===== config.mk =====
export PLATFORM = ihp-sg13g2
export DESIGN_NAME = seg_scan_ctrl
export DESIGN_NICKNAME = d
export VERILOG_FILES = /design/src/rtl/seg_scan_ctrl_pkg.sv /design/src/rtl/seg_scan_ctrl_tick_gen.sv /design/src/rtl/seg_scan_ctrl.sv
export SDC_FILE = /design/constraint.sdc
export NUM_CORES = 1
export LEC_CHECK = 0
export ABC_AREA = 1
export BUFFER_PORTS_ARGS = -buffer_cell sg13g2_buf_2
export CAP_MARGIN = 20
export CORE_ASPECT_RATIO = 1.75
export CORE_MARGIN = 20
export CORE_UTILIZATION = 40
export CTS_CLUSTER_DIAMETER = 50
export DETAILED_ROUTE_END_ITERATION = 8
export GPL_ROUTABILITY_DRIVEN = 0
export PLACE_DENSITY = 0.64
export SYNTH_ARGS = -nofsm -noshare
export SYNTH_HDL_FRONTEND = slang
export SYNTH_SLANG_ARGS = --single-unit

===== constraint.sdc =====
create_clock -name clk -period 2.36 [get_ports clk]
set_input_delay 0.472 -clock clk [delete_from_list [all_inputs] [get_ports clk]]
set_output_delay 0.472 -clock clk [all_outputs]
set_load 0.005 [all_outputs]

===== src/rtl/seg_scan_ctrl_pkg.sv =====
// Shared digit-select / anode encodings and helpers for the seven-segment scan path.
// The segment mux imports the same constants so both sides agree on the one-hot order.
package seg_scan_ctrl_pkg;

  typedef logic [2:0] sel_t;

  localparam sel_t SEL_D0 = 3'b001;
  localparam sel_t SEL_D1 = 3'b010;
  localparam sel_t SEL_D2 = 3'b100;
  localparam sel_t AN_OFF = 3'b111;

  function automatic logic sel_is_onehot(input sel_t s);
    return (s == SEL_D0) || (s == SEL_D1) || (s == SEL_D2);
  endfunction

  // 001 -> 010 -> 100 -> 001
  function automatic sel_t sel_rotate(input sel_t s);
    return {s[1:0], s[2]};
  endfunction

endpackage


===== src/rtl/seg_scan_ctrl_tick_gen.sv =====
// Parameterised prescaler: counts enabled cycles and wraps at CLK_DIV-1.
// wrap is the combinational terminal-count strobe; tick is the same event registered.
module tick_gen #(
  parameter int CLK_DIV = 50000,
  parameter int CNT_W   = 16
) (
  input  logic clk,
  input  logic rst_n,
  input  logic en,
  output logic wrap,
  output logic tick
);

  logic [CNT_W-1:0] cnt_q, cnt_d;
  logic             tick_q, tick_d;

  always_comb begin
    wrap   = en && (cnt_q == CNT_W'(CLK_DIV - 1));
    cnt_d  = cnt_q;
    tick_d = wrap;
    if (en) begin
      cnt_d = wrap ? '0 : cnt_q + CNT_W'(1);
    end
  end

  always_ff @(posedge clk or negedge rst_n) begin
    if (!rst_n) begin
      cnt_q  <= '0;
      tick_q <= 1'b0;
    end else begin
      cnt_q  <= cnt_d;
      tick_q <= tick_d;
    end
  end

  assign tick = tick_q;

endmodule


===== src/rtl/seg_scan_ctrl.sv =====
// Three-digit seven-segment scan controller: rotating one-hot select, dead-timed anodes.
// Optional brightness PWM on the anodes when SEG_SCAN_PWM_EN is defined (adds `duty`).
module seg_scan_ctrl
  import seg_scan_ctrl_pkg::*;
#(
  parameter int CLK_DIV  = 50000,
  parameter int CNT_W    = 16,
  parameter int DEAD_CYC = 4
) (
  input  logic       clk,
  input  logic       rst_n,
  input  logic       en,
  input  logic [2:0] blank_in,
`ifdef SEG_SCAN_PWM_EN
  input  logic [3:0] duty,
`endif
  output logic [2:0] sel,
  output logic [2:0] an_n,
  output logic       tick
);

  logic             wrap;
  sel_t             sel_q, sel_d;
  sel_t             an_n_q, an_n_d;
  logic [CNT_W-1:0] dead_q, dead_d;
  logic [2:0]       gate;

  tick_gen #(
    .CLK_DIV (CLK_DIV),
    .CNT_W   (CNT_W)
  ) u_tick_gen (
    .clk   (clk),
    .rst_n (rst_n),
    .en    (en),
    .wrap  (wrap),
    .tick  (tick)
  );

`ifdef SEG_SCAN_PWM_EN
  logic [3:0] pwm_q, pwm_d;

  always_comb begin
    pwm_d = en ? pwm_q + 4'd1 : pwm_q;
    gate  = (pwm_q < duty) ? 3'b111 : 3'b000;
  end

  always_ff @(posedge clk or negedge rst_n) begin
    if (!rst_n) pwm_q <= 4'd0;
    else        pwm_q <= pwm_d;
  end
`else
  assign gate = 3'b111;
`endif

  // Anodes are computed from the next select and next dead count so that both
  // registers update on the same edge and never disagree about the lit digit.
  always_comb begin
    sel_d  = sel_q;
    dead_d = dead_q;
    an_n_d = AN_OFF;
    if (!sel_is_onehot(sel_q)) begin
      sel_d = SEL_D0;
    end else if (wrap) begin
      sel_d = sel_rotate(sel_q);
    end
    if (en) begin
      if (sel_d != sel_q) begin
        dead_d = CNT_W'(DEAD_CYC);
      end else if (dead_q != '0) begin
        dead_d = dead_q - CNT_W'(1);
      end
      if (dead_d == '0) begin
        an_n_d = ~(sel_d & ~blank_in & gate);
      end
    end
  end

  always_ff @(posedge clk or negedge rst_n) begin
    if (!rst_n) begin
      sel_q  <= SEL_D0;
      an_n_q <= AN_OFF;
      dead_q <= '0;
    end else begin
      sel_q  <= sel_d;
      an_n_q <= an_n_d;
      dead_q <= dead_d;
    end
  end

  assign sel  = sel_q;
  assign an_n = an_n_q;

endmodule


Word-level counts from Yosys, hierarchy flattened
Index checks and enable logic that the tools add are counted.
{"block": "classes", "add_sub_neg": 2, "n_mul": 0, "div_mod_pow": 0, "n_lt_le_gt_ge": 0, "n_eq_ne": 5, "n_shift": 0, "muxes": 8, "n_bitwise": 3, "n_reduce_logical": 5}
{"cell": "16-bit 2-to-1 mux", "count": 4}
{"cell": "16-bit by 1-bit adder with 16-bit output (second input constant)", "count": 1}
{"cell": "16-bit equality test (second input constant)", "count": 1}
{"cell": "16-bit logical NOT", "count": 1}
{"cell": "16-bit nonzero test", "count": 1}
{"cell": "16-bit by 1-bit subtractor with 16-bit output (second input constant)", "count": 1}
{"cell": "3-bit 2-to-1 mux", "count": 4}
{"cell": "3-bit NOT", "count": 2}
{"cell": "3-bit AND", "count": 1}
{"cell": "3-bit by 1-bit equality test with 1-bit output (second input constant)", "count": 1}
{"cell": "3-bit by 2-bit equality test with 1-bit output (second input constant)", "count": 1}
{"cell": "3-bit equality test (second input constant)", "count": 1}
{"cell": "3-bit inequality test", "count": 1}
{"cell": "1-bit logical OR", "count": 2}
{"cell": "1-bit logical AND", "count": 1}
{"block": "word_totals", "reg_bits": 39, "latch_bits": 0, "mem_bits_rw": 0, "mem_bits_ro": 0, "output_inout_bits": 7, "wordCells": 28, "memories": 0}

Depth between registers and ports, before layout
Gate-level depths: netlist of run 1.
{"block": "depth", "depth_word": 10, "depth_mapped": 15, "ltp_nobuf": 15}

Cells and area by module
Synthesis of run 1 repeated with hierarchy kept, for this count alone.
{"block": "hier_totals", "hier_cells": 235, "hier_area_um2": 3654.2}
{"mod": "seg_scan_ctrl", "n_inst": 1, "cells_each": 154, "area_each_um2": 2213.6, "seq_area_each_um2": 1077.8}
{"mod": "tick_gen", "n_inst": 1, "cells_each": 81, "area_each_um2": 1440.6, "seq_area_each_um2": 832.8}

Least setup slack after synthesis of run 1
Ideal clock, no wire load.
{"block": "synth_timing", "path_kind": "register to register", "start": "register dead_q[1]", "end": "register an_n_q[0] (netlist: an_n[0])", "arrival_time_ps": 1759, "path_slack_ps": 481, "stages_incl_launch_ff": 16, "path_buffers": 0, "synth_period_minus_slack_ps": 1879, "cell_sequence": "dfrbpq_1 nor2_2 nand4_1 nor3_2 nand4_1 nor3_2 nand3_1 nor2_1 nand2_1 nand2_1 nand2_1 nor2_1 nand2_1 nor2_1 nand2_2 nor2b_2"}
{"block": "synth_via", "elab_chain_cells": 7}
{"item": "start: declaration", "line_no": "seg_scan_ctrl.sv:25", "text": "logic [CNT_W-1:0] dead_q, dead_d;"}
{"item": "start signal: assignment", "line_no": "seg_scan_ctrl.sv:82", "text": "dead_q <= '0;"}
{"item": "start signal: assignment", "line_no": "seg_scan_ctrl.sv:86", "text": "dead_q <= dead_d;"}
{"item": "16-bit by 1-bit subtractor with 16-bit output or 16-bit nonzero test (tied branches)", "line_no": "seg_scan_ctrl.sv:70, seg_scan_ctrl.sv:69"}
{"item": "16-bit 2-to-1 mux (*)", "line_no": "seg_scan_ctrl.sv:69", "text": "end else if (dead_q != '0) begin"}
{"item": "16-bit 2-to-1 mux (*)", "line_no": "seg_scan_ctrl.sv:67", "text": "if (sel_d != sel_q) begin"}
{"item": "16-bit 2-to-1 mux (*)", "line_no": "seg_scan_ctrl.sv:66", "text": "if (en) begin"}
{"item": "16-bit logical NOT (*)", "line_no": "seg_scan_ctrl.sv:72", "text": "if (dead_d == '0) begin"}
{"item": "3-bit 2-to-1 mux (*)", "line_no": "seg_scan_ctrl.sv:72"}
{"item": "3-bit 2-to-1 mux (*)", "line_no": "seg_scan_ctrl.sv:66"}
{"item": "end signal: assignment", "line_no": "seg_scan_ctrl.sv:85", "text": "an_n_q <= an_n_d;"}
{"item": "end: declaration", "line_no": "seg_scan_ctrl.sv:24", "text": "sel_t an_n_q, an_n_d;"}
Every way passes the cells marked *; elsewhere a longest branch is shown, timed or not. The select of a mux whose other input is x is not followed.
A chain may end at the register's enable or synchronous reset.

Final worst setup path of run 1
{"block": "layout_timing", "start": "register dead_q[1]", "end": "register an_n_q[1] (netlist: an_n[1])"}
The elaborated chain is that of the path after synthesis.

==> flow_summary.yaml, run 1 <==
sta:
  slew_violations: 0
  rsz0062_at_grt: "no"
  finalClockSkew_ps: 4.83
  fanout_violations: 0
  fmax_mhz: 470
  fin_crit_ps: 2130
  tns_ps: 0
  finalHoldViolations: 0
  relSlewSlack_pct: 90.0
  worst_slew_pin_slew_ps: 251
  period_share_pct: 90.2
  setup_viol: 0
  whs_ps: 287
final_layout:
  final_cell_area_um2: 4020
  area_growth_pct: 8.57
  diodes: 0
  post-route-util_pct: 45.9
  drive_gt1_share_pct: 11.1
  fill_cells: 545
  fin_nets: 286
floorplanning:
  initial_core_util_pct: 42.3
  num_io_pins: 13
  die_area_um2: 18900
  tap_cells: 0
  chipWidth_um: 113
  dieHeight_um: 167
  num_rows: 32
  core-area_um2: 8770
logic_synthesis:
  yosysTopAreaCell: "dfrbpq_1"
  synth_cell_type_count: 22
  synthCells: 247
  synthFlopType: "dfrbpq_1"
  ys_ff_latch: 39
  synthDominantCellAreaShare_pct: 51.5
  yosysMostFrequentCell: "inv_1"
  syn_nets: 253
  synth_area_leaders: "dfrbpq_1 52%, inv_1 6.8%, o21ai_1 6.1%, xnor2_1 5.5%, nand3_1 4.7%"
  synthesis.area_um2: 3710
  syn_avg_cell_area_um2: 15.0
  synth-seq-area-share_pct: 51.5
  ys_warn_count: 1
  yosys-top-cells-count: "46 x inv_1, 39 x dfrbpq_1, 25 x o21ai_1"
global_routing:
  grt_use_total_pct: 4.60
  antenna_found_initial: 0
  grt_pass1_wl_um: 9250
  grt_max_degree: 9
  overflow: 0
  grt_pass1_vias: 1585
clock_tree:
  clk_latency_ps: 230
  post_cts_resize_count: 0
  htreeDepth: 3
  cts_tree: "built"
  clock-sinks: 39
  ctsRootBufferMaster: "buf_4"
  cts_buffers: 9
  cts.path.max_buffers: 2
  clk_pin_slew_ps: 40
setup_path:
  crit_type: "reg -> reg"
  critPathMaxFanout: 7
  worstPathRequired_ps: 2470
  crit_path_end_kind: "flop"
  start_kind: "flop"
  crit_arrival_ps: 2240
min_path:
  worstHoldPathType: "reg -> reg"
placed_design:
  dp_hpwl_um: 4480
  placed_area_um2: 3880
  portBuffers: 12
drt:
  vias: 1622
  drtAntennaViolNets: 0
  wl_per_cell_um: 20.4
  drt-initial-drc-count: 83
  wl_um: 5680
  drc: 0
  via_per_inst: 5.81
  first_pass_iters: 4
outcome:
  status: "finished, final reports clean"
pwr:
  powerDensity_nw_per_um2: 451
  p_leak_nw: 307
  irDropWorstVdd_mv: 3.22
  p_total_mw: 1.82
run:
  cap_violations: 0
power breakdown:
| part | switching, mW | internal (mW) |
|---|---|---|
| logic | 0.212 | 0.149 |
| clock network | 0.146 | 0.141 |
| registers | 0.0653 | 1.10 |
registers in the layout, indices dropped and copies added, names as in the netlist:
name / flops
dead_q: 16
u_tick_gen.cnt_q: 16
u_tick_gen.tick: 1
sel: 3
an_n: 3
what timing repair did:
action | in CTS | in global routing
hold buffers | 0 | 0
endpoints found under the setup margin | 0 | 3
setup buffers | 0 | 1
cell families (layout without fill, tap and decap cells):
kind of cell | Yosys count | in the layout | share of synthesized area [%]
and+or+nand+nor | 100 | 100 | 24.3
DFF | 39 | 39 | 51.5
xor gates and xnor gates | 16 | 16 | 6.27
AOI/OAI and AO/OA | 40 | 40 | 9.94
buffers and inverters | 52 | 84 | 7.93
cell type report:
cell class,count,area (um^2),area share [%]
repair buffers,28,225,5.59
clock inverters,1,5.44,0.135
clock buffers,9,131,3.25
flip-flops and latches,39,1910,47.5
inverters,46,250,6.22
multi-input cells,156,1500,37.3
critical path, stage by stage, from the launching register on:
cell and delay [ps]:
dfrbpq_1 210, nor2_2 120, nand4_1 170, nor3_2 150, nand4_1 210, nor3_2 160, nand3_1 220, nor3_2 160
nor2_2 110, buf_1 130, o21ai_1 60, nand2_1 80, nor2_2 80, nand2_2 90, nor2b_2 50
final timing paths:
path,startpoint,to,slack [ps],cells after the start
setup / recovery,dead_q[1],an_n[1],230,14
hold / removal,u_tick_gen.cnt_q[14],u_tick_gen.cnt_q[14],290,2
setup reg to reg,dead_q[1],an_n[1],230,14
hold reg to reg,u_tick_gen.cnt_q[14],u_tick_gen.cnt_q[14],290,2
max in group asynchronous,rst_n,dead_q[15],1340,3
min in group asynchronous,rst_n,u_tick_gen.cnt_q[3],490,1
per-layer routing:
metal | global-route usage, % | vias to the layer above | wire length, um
Metal3 | 5.90 | 38 | 1950
Metal4 | 0 | 0 | 186
Metal5 | 0 | - | 0
Metal1 | - | 904 | -
Metal2 | 13.3 | 680 | 3550
stage by stage:
step	cells	worst slack [ps]
2_1_floorplan	247	481
3_3_place_gp	268	240
3_5_place_dp	268	166
4_1_cts	278	151
5_1_grt	279	20.6
6_report	279	231
placed cells by master, fill, tap and decap left out:
cell      synthesis  routed
buf_4             0       9
a21oi_1          13      13
nand3_1          19      19
nor4_1            7       7
nor2_2            3       3
inv_1            46      47
nand2_2           1       1
nor3_1           15      15
a22oi_1           1       1
nand4_1           3       3
nand2_1          17      17
a21o_1            1       1
nor3_2            3       3
buf_1             6      16
nor2b_1           5       5
o21ai_1          25      25
nor2_1           18      18
and2_1            3       3
xnor2_1          14      14
dfrbpq_1         39      39
buf_2             0      12
nor2b_2           3       3
xor2_1            2       2
nand2b_1          3       3
No activity file was read; power rests on OpenSTA's default activity.
==> run 2, diff against run 1 <==
--- a/config.mk
+++ b/config.mk
@@ -8,12 +8,13 @@
 export ABC_AREA = 1
 export BUFFER_PORTS_ARGS = -buffer_cell sg13g2_buf_2
 export CAP_MARGIN = 20
-export CORE_ASPECT_RATIO = 1.75
+export CORE_ASPECT_RATIO = 1.5
 export CORE_MARGIN = 20
 export CORE_UTILIZATION = 40
-export CTS_CLUSTER_DIAMETER = 50
+export CTS_CLUSTER_DIAMETER = 100
 export DETAILED_ROUTE_END_ITERATION = 8
 export GPL_ROUTABILITY_DRIVEN = 0
+export GPL_TIMING_DRIVEN = 0
 export PLACE_DENSITY = 0.64
 export SYNTH_ARGS = -nofsm -noshare
 export SYNTH_HDL_FRONTEND = slang
==> run 2 against run 1 <==
  * Sequential power hardly changed
  * Routed wire length is 5.4% higher
  * First-iteration DRC count is 9.6% lower
  * Final cell count is 2.9% higher
  * Sequential share of layout area is 0.80 points lower
  * Register-to-register slack worse by 90 ps
  * Critical path type unchanged
  * Largest cell class unchanged
==> flow_summary.yaml, run 2 (same netlist as run 1, synthesis figures left out) <==
pwr:
  pwr-share-comb_pct: 19.8
  internal-power_mw: 1.40
  p_switching_mw: 0.415
  p_total_mw: 1.81
  power_frac_seq_pct: 64.5
  switching_share_pct: 22.9
  powerDensity_nw_per_um2: 443
  p_leak_nw: 312
  irDropWorstVdd_mv: 4.59
  clkPwrFrac_pct: 15.7
drt:
  vias: 1661
  drc: 0
  routed.top_layer: "Metal4"
  drtAntennaViolNets: 0
  metal3_length_um: 2310
  wl_um: 5990
  dr_wl_metal4_um: 69
  metal2Wirelength_um: 3610
  wl_per_cell_um: 20.9
  first_pass_iters: 4
  via_per_inst: 5.79
  drt-initial-drc-count: 75
placed_design:
  portBuffers: 11
  dp_cells: 270
  dp_hpwl_um: 4500
global_routing:
  overflow: 0
  grt_max_degree: 9
  grt_pass1_wl_um: 9660
  grt_use_total_pct: 4.74
  grt_pass1_vias: 1682
  antenna_found_initial: 0
sta:
  fmax_mhz: 450
  worst_slew_pin_slew_ps: 367
  finalHoldViolations: 0
  period_share_pct: 94.2
  whs_ps: 284
  fanout_violations: 0
  setup_viol: 0
  relSlewSlack_pct: 85.4
  fin_crit_ps: 2220
  slew_violations: 0
  finalClockSkew_ps: 3.86
floorplanning:
  die_area_um2: 18700
  chipWidth_um: 119
  dieHeight_um: 158
  num_rows: 30
  core-area_um2: 8870
  initial_core_util_pct: 41.8
  num_io_pins: 13
  tap_cells: 0
setup_path:
  crit_arrival_ps: 2330
  regToRegStartpoint: "dead_q[1]"
  endpoint: "an_n[0]"
  start_kind: "flop"
  critPathMaxFanout: 5
  reg2regPathDepth: 17
  crit_path_start: "dead_q[1]"
  worstPathRequired_ps: 2470
  crit_type: "reg -> reg"
  crit_path_end_kind: "flop"
  worstReg2RegEnd: "an_n[0]"
  ff2ff_setup_slack_ps: 140
final_layout:
  multiInputGateArea_um2: 1510
  fill_cells: 548
  fin_nets: 294
  drive_gt1_share_pct: 11.1
  seq_area_um2: 1910
  area_growth_pct: 10.4
  mostFrequentLayoutCell: "inv_1"
  top_regs: "dead_q (16), u_tick_gen.cnt_q (16)"
  layout_common_cells: "47 x inv_1, 39 x dfrbpq_1, 25 x o21ai_1, 24 x buf_1, 19 x nand3_1"
  fin_cells: 287
  diodes: 0
clock_tree:
  cts.path.max_buffers: 2
  clk_latency_ps: 230
  cts_buffers: 9
  clk_pin_slew_ps: 40
  cts_hold_buf: 0
  htreeDepth: 3
  ctsRootBufferMaster: "buf_4"
  clock-sinks: 39
  cts_tree: "built"
run:
  cap_violations: 0
outcome:
  status: "finished, final reports clean"
min_path:
  worstHoldPathType: "reg -> reg"
run 2: cell count changes in the layout (fill, tap and decap cells not counted):
cell	previous run	this run
nor4_2	0	1
buf_1	16	24
nor4_1	7	6
run 2: through the flow:
step	cell area (um^2)	worst slack, ps	utilization, %	TNS, ps
2_1_floorplan	3710	481	-	0
3_3_place_gp	3810	13.9	42.9	0
3_5_place_dp	3890	-149	43.9	-1490
4_1_cts	4040	69.4	45.5	0
5_1_grt	4090	-57.3	46.1	-202
6_report	4090	137	46.1	0
run 2: power by group through the flow:
| stage | combinational (mW) | sequential [mW] | clock (mW) |
|---|---|---|---|
| final | 0.359 | 1.17 | 0.284 |
| after global routing | 0.411 | 1.18 | 0.321 |
| after CTS | 0.351 | 1.17 | 0.296 |
| after detailed placement | 0.345 | 1.18 | 0 |
| after global placement | 0.335 | 1.18 | 0 |
| after floorplan | 0.281 | 1.16 | 0 |
run 2: layer usage:
layer   track usage [%]  vias to the layer above
Metal4                0                        0
Metal1                -                      920
Metal3             6.92                       20
Metal2             12.9                      721
Metal5                0                        -
run 2: critical path, cell delays in order, from the launching register on:
cell,delay (ps)
dfrbpq_1,210
nor2_2,120
nand4_1,150
buf_2,130
nor3_2,150
nand4_1,220
nor3_2,170
nand3_1,190
buf_1,120
nor2_1,80
nand2_1,70
nand2_1,40
nand2_1,70
nor2_1,70
nand2_1,70
nor2_1,80
nand2_2,100
nor2b_2,50
run 2: final cells by class:
| class | count | share of cell area (%) |
|---|---|---|
| Buffer | 6 | 1.06 |
| Multi-Input combinational cell | 156 | 37.0 |
| Sequential cell | 39 | 46.7 |
| Timing Repair Buffer | 30 | 5.85 |
| Inverter | 46 | 6.12 |
| Clock inverter | 1 | 0.133 |
| Clock buffer | 9 | 3.19 |
run 2: how the worst min path moves through the flow:
stage / from / end / slack [ps] / depth (start not counted)
3_3_place_gp: u_tick_gen.cnt_q[2] / u_tick_gen.cnt_q[2] / 270 / 1
6_report: u_tick_gen.cnt_q[2] / u_tick_gen.cnt_q[2] / 280 / 1
5_1_grt: u_tick_gen.cnt_q[2] / u_tick_gen.cnt_q[2] / 300 / 1
4_1_cts: u_tick_gen.cnt_q[2] / u_tick_gen.cnt_q[2] / 290 / 1
2_1_floorplan: u_tick_gen.cnt_q[2] / u_tick_gen.cnt_q[2] / 260 / 1
3_5_place_dp: u_tick_gen.cnt_q[2] / u_tick_gen.cnt_q[2] / 270 / 1
run 2: repair_timing:
item                       4_1_cts  5_1_grt
setup buffers                    1        6
gates resized for setup          0        1
hold endpoints to repair         0        0
setup endpoints to repair       11       11
pin swaps                        1        2
==> run 3, diff against run 2 <==
--- a/config.mk
+++ b/config.mk
@@ -5,7 +5,6 @@
 export SDC_FILE = /design/constraint.sdc
 export NUM_CORES = 1
 export LEC_CHECK = 0
-export ABC_AREA = 1
 export BUFFER_PORTS_ARGS = -buffer_cell sg13g2_buf_2
 export CAP_MARGIN = 20
 export CORE_ASPECT_RATIO = 1.5
==> run 3 against run 2 <==
  * Clock skew is 2.5 ps higher
  * Largest power group unchanged
  * Critical path depth down 7
  * Flip-flop and latch count stayed put
  * Synthesized cell count shrank 8.5%
  * Routed wire length grew 10%
  * First-iteration DRC count is 21% higher
  * Critical path type is now in -> reg
  * Clock-buffer cell count stayed put
  * Total power decreased by 17%
  * Utilization down 0.12 points
  * Combinational power fell by 61%
==> flow_summary.yaml, run 3 <==
logic_synthesis:
  synth-simple-area-share_pct: 29.3
  synth_compound_area_share_pct: 7.24
  synth_area_leaders: "dfrbpq_1 51%, nand3_1 4.8%, nand2_1 4.1%, nand4_1 4.1%, o21ai_1 3.1%"
  muxShareOfSynthArea_pct: 1.93
  synth-seq-area-share_pct: 50.9
  synthFlopType: "dfrbpq_1"
  yosys-top-cells-count: "39 x dfrbpq_1, 21 x nand2_1, 20 x nand3_1"
  synth-xor-area-share_pct: 5.80
  syn_avg_cell_area_um2: 16.6
  ys_warn_count: 1
  synth_comb_area_leader: "simple AND/OR/NAND/NOR gates"
  ys_ff_latch: 39
  yosysTopAreaCell: "dfrbpq_1"
  syn_nets: 232
  yosysMostFrequentCell: "dfrbpq_1"
  synthesis.area_um2: 3760
  synthCells: 226
  synth_cell_type_count: 31
  synthDominantCellAreaShare_pct: 50.9
global_routing:
  antenna_found_initial: 0
  grt_use_total_pct: 5.24
  grt_pass1_vias: 1705
  grt_pass1_wl_um: 10900
  overflow: 0
  grt_max_degree: 9
pwr:
  p_leak_nw: 315
  irDropWorstVdd_mv: 3.19
  powerDensity_nw_per_um2: 366
final_layout:
  multiInputGateArea_um2: 1660
  fin_nets: 270
  top_regs: "dead_q (16), u_tick_gen.cnt_q (16)"
  drive_gt1_share_pct: 10.3
  area_growth_pct: 9.37
  seq_area_um2: 1910
  layout_common_cells: "39 x dfrbpq_1, 21 x nand2_1, 20 x nand3_1, 19 x buf_1, 17 x inv_1"
  fill_cells: 554
  diodes: 0
  mostFrequentLayoutCell: "dfrbpq_1"
  final_cell_area_um2: 4110
drt:
  drt-initial-drc-count: 91
  via_per_inst: 6.47
  wl_um: 6610
  drc: 0
  metal3_length_um: 2520
  drtAntennaViolNets: 0
  metal2Wirelength_um: 3750
  routed.top_layer: "Metal4"
  wl_per_cell_um: 25.1
  dr_wl_metal4_um: 349
  vias: 1702
  first_pass_iters: 4
clock_tree:
  clk_latency_ps: 230
  clk_pin_slew_ps: 40
  cts_setup_buffers: 0
  ctsRootBufferMaster: "buf_4"
  clock-sinks: 39
  post_cts_resize_count: 0
  cts.path.max_buffers: 2
  cts_hold_buf: 0
  cts_tree: "built"
  cts_buffers: 9
  htreeDepth: 3
sta:
  setup_viol: 0
  fin_crit_ps: 1800
  relSlewSlack_pct: 80.6
  worst_slew_pin_slew_ps: 486
  fanout_violations: 0
  finalHoldViolations: 0
  period_share_pct: 76.4
  fmax_mhz: 555
  slew_violations: 0
  finalClockSkew_ps: 6.34
  tns_ps: 0
  rsz0062_at_grt: "no"
setup_path:
  crit_type: "in -> reg"
  crit_chain: "buf_8 -> buf_1 -> nand4_1 -> or2_1 -> or3_1 -> buf_4 -> buf_2 -> buf_1 -> nand4_1 -> nand3_1"
  cpPeakStageDelay_ps: 330
  crit_path_end_kind: "flop"
  cp_top_family: "simple AND/OR/NAND/NOR gates"
  critPathMaxFanout: 8
  worstPathRequired_ps: 2460
  path_buf_inv: 5
  crit_arrival_ps: 1900
  start_kind: "input port"
  cp_slowest_cell: "nand4_1"
placed_design:
  dp_hpwl_um: 4940
  placed_area_um2: 3970
  portBuffers: 11
floorplanning:
  core-area_um2: 8930
  chipWidth_um: 119
  num_rows: 30
  num_io_pins: 13
  dieHeight_um: 159
  initial_core_util_pct: 42.1
  die_area_um2: 18900
  tap_cells: 0
outcome:
  status: "finished, final reports clean"
run:
  cap_violations: 0
min_path:
  worstHoldPathType: "reg -> reg"
-- run 3: changes by cell type after synthesis, sizes merged, moves of 5 or more --
| cell | previous run | this run |
|---|---|---|
| nor2 | 21 | 14 |
| nand4 | 3 | 14 |
| inv | 46 | 17 |
| xor2 | 2 | 7 |
| o21ai | 25 | 13 |
| or2 | 0 | 5 |
| xnor2 | 14 | 8 |
| nor3 | 18 | 5 |
-- run 3: worst register-to-register path: cells and delay by family (launching register included) --
kind	cells	stage delay, ps
DFF	1	230
and+or+nand+nor	4	980
AOI/OAI and AO/OA	1	230
-- run 3: kinds of logic after synthesis --
group	after synthesis
mux	4
xor+xnor	15
flops	39
compound gates	28
simple gates	116
buf+inv	24
-- run 3: report_power, final --
| part | switching [mW] | total [mW] | internal (mW) |
|---|---|---|---|
| Combinational | 0.0723 | 0.140 | 0.0677 |
| Clock | 0.149 | 0.290 | 0.141 |
| Sequential | 0.0643 | 1.07 | 1.01 |
| Total | 0.285 | 1.50 | 1.22 |
-- run 3: path summary, 6_finish.rpt --
kind | from | to | slack (ps) | depth (start not counted)
max in group asynchronous | rst_n | u_tick_gen.cnt_q[9] | 1360 | 4
worst max register to register | dead_q[1] | an_n[2] | 800 | 5
worst min-delay path | u_tick_gen.cnt_q[2] | u_tick_gen.cnt_q[2] | 290 | 1
worst min register to register | u_tick_gen.cnt_q[2] | u_tick_gen.cnt_q[2] | 290 | 1
worst max-delay path | en | dead_q[4] | 560 | 10
min in group asynchronous | rst_n | sel[2] | 700 | 3
-- run 3: final cells by class --
class                      instances  share of cell area, %
multi-input combinational        163                   40.5
clock inverter                     1                  0.133
buffer                             7                   1.90
clock buffer                       9                   3.18
inverter                          17                   2.56
timing repair buffer              27                   5.26
sequential                        39                   46.5
-- run 3: per-stage QoR --
step                      util (%)  total power, mW  instances  worst slack [ps]  hold slack [ps]
after floorplan                  -             1.17        226               760              259
after global placement        43.2             1.21        237               613              269
after detailed placement      44.5             1.22        253               292              278
after CTS                     46.0             1.51        263               535              292
after global routing          46.0             1.56        263               422              308
final                         46.0             1.50        263               557              288
-- run 3: per-layer routing --
layer / GRT usage, % / vias to the layer above
Metal1: - / 900
Metal2: 15.0 / 765
Metal3: 6.71 / 37
Metal4: 0.271 / 0
Metal5: 0 / -
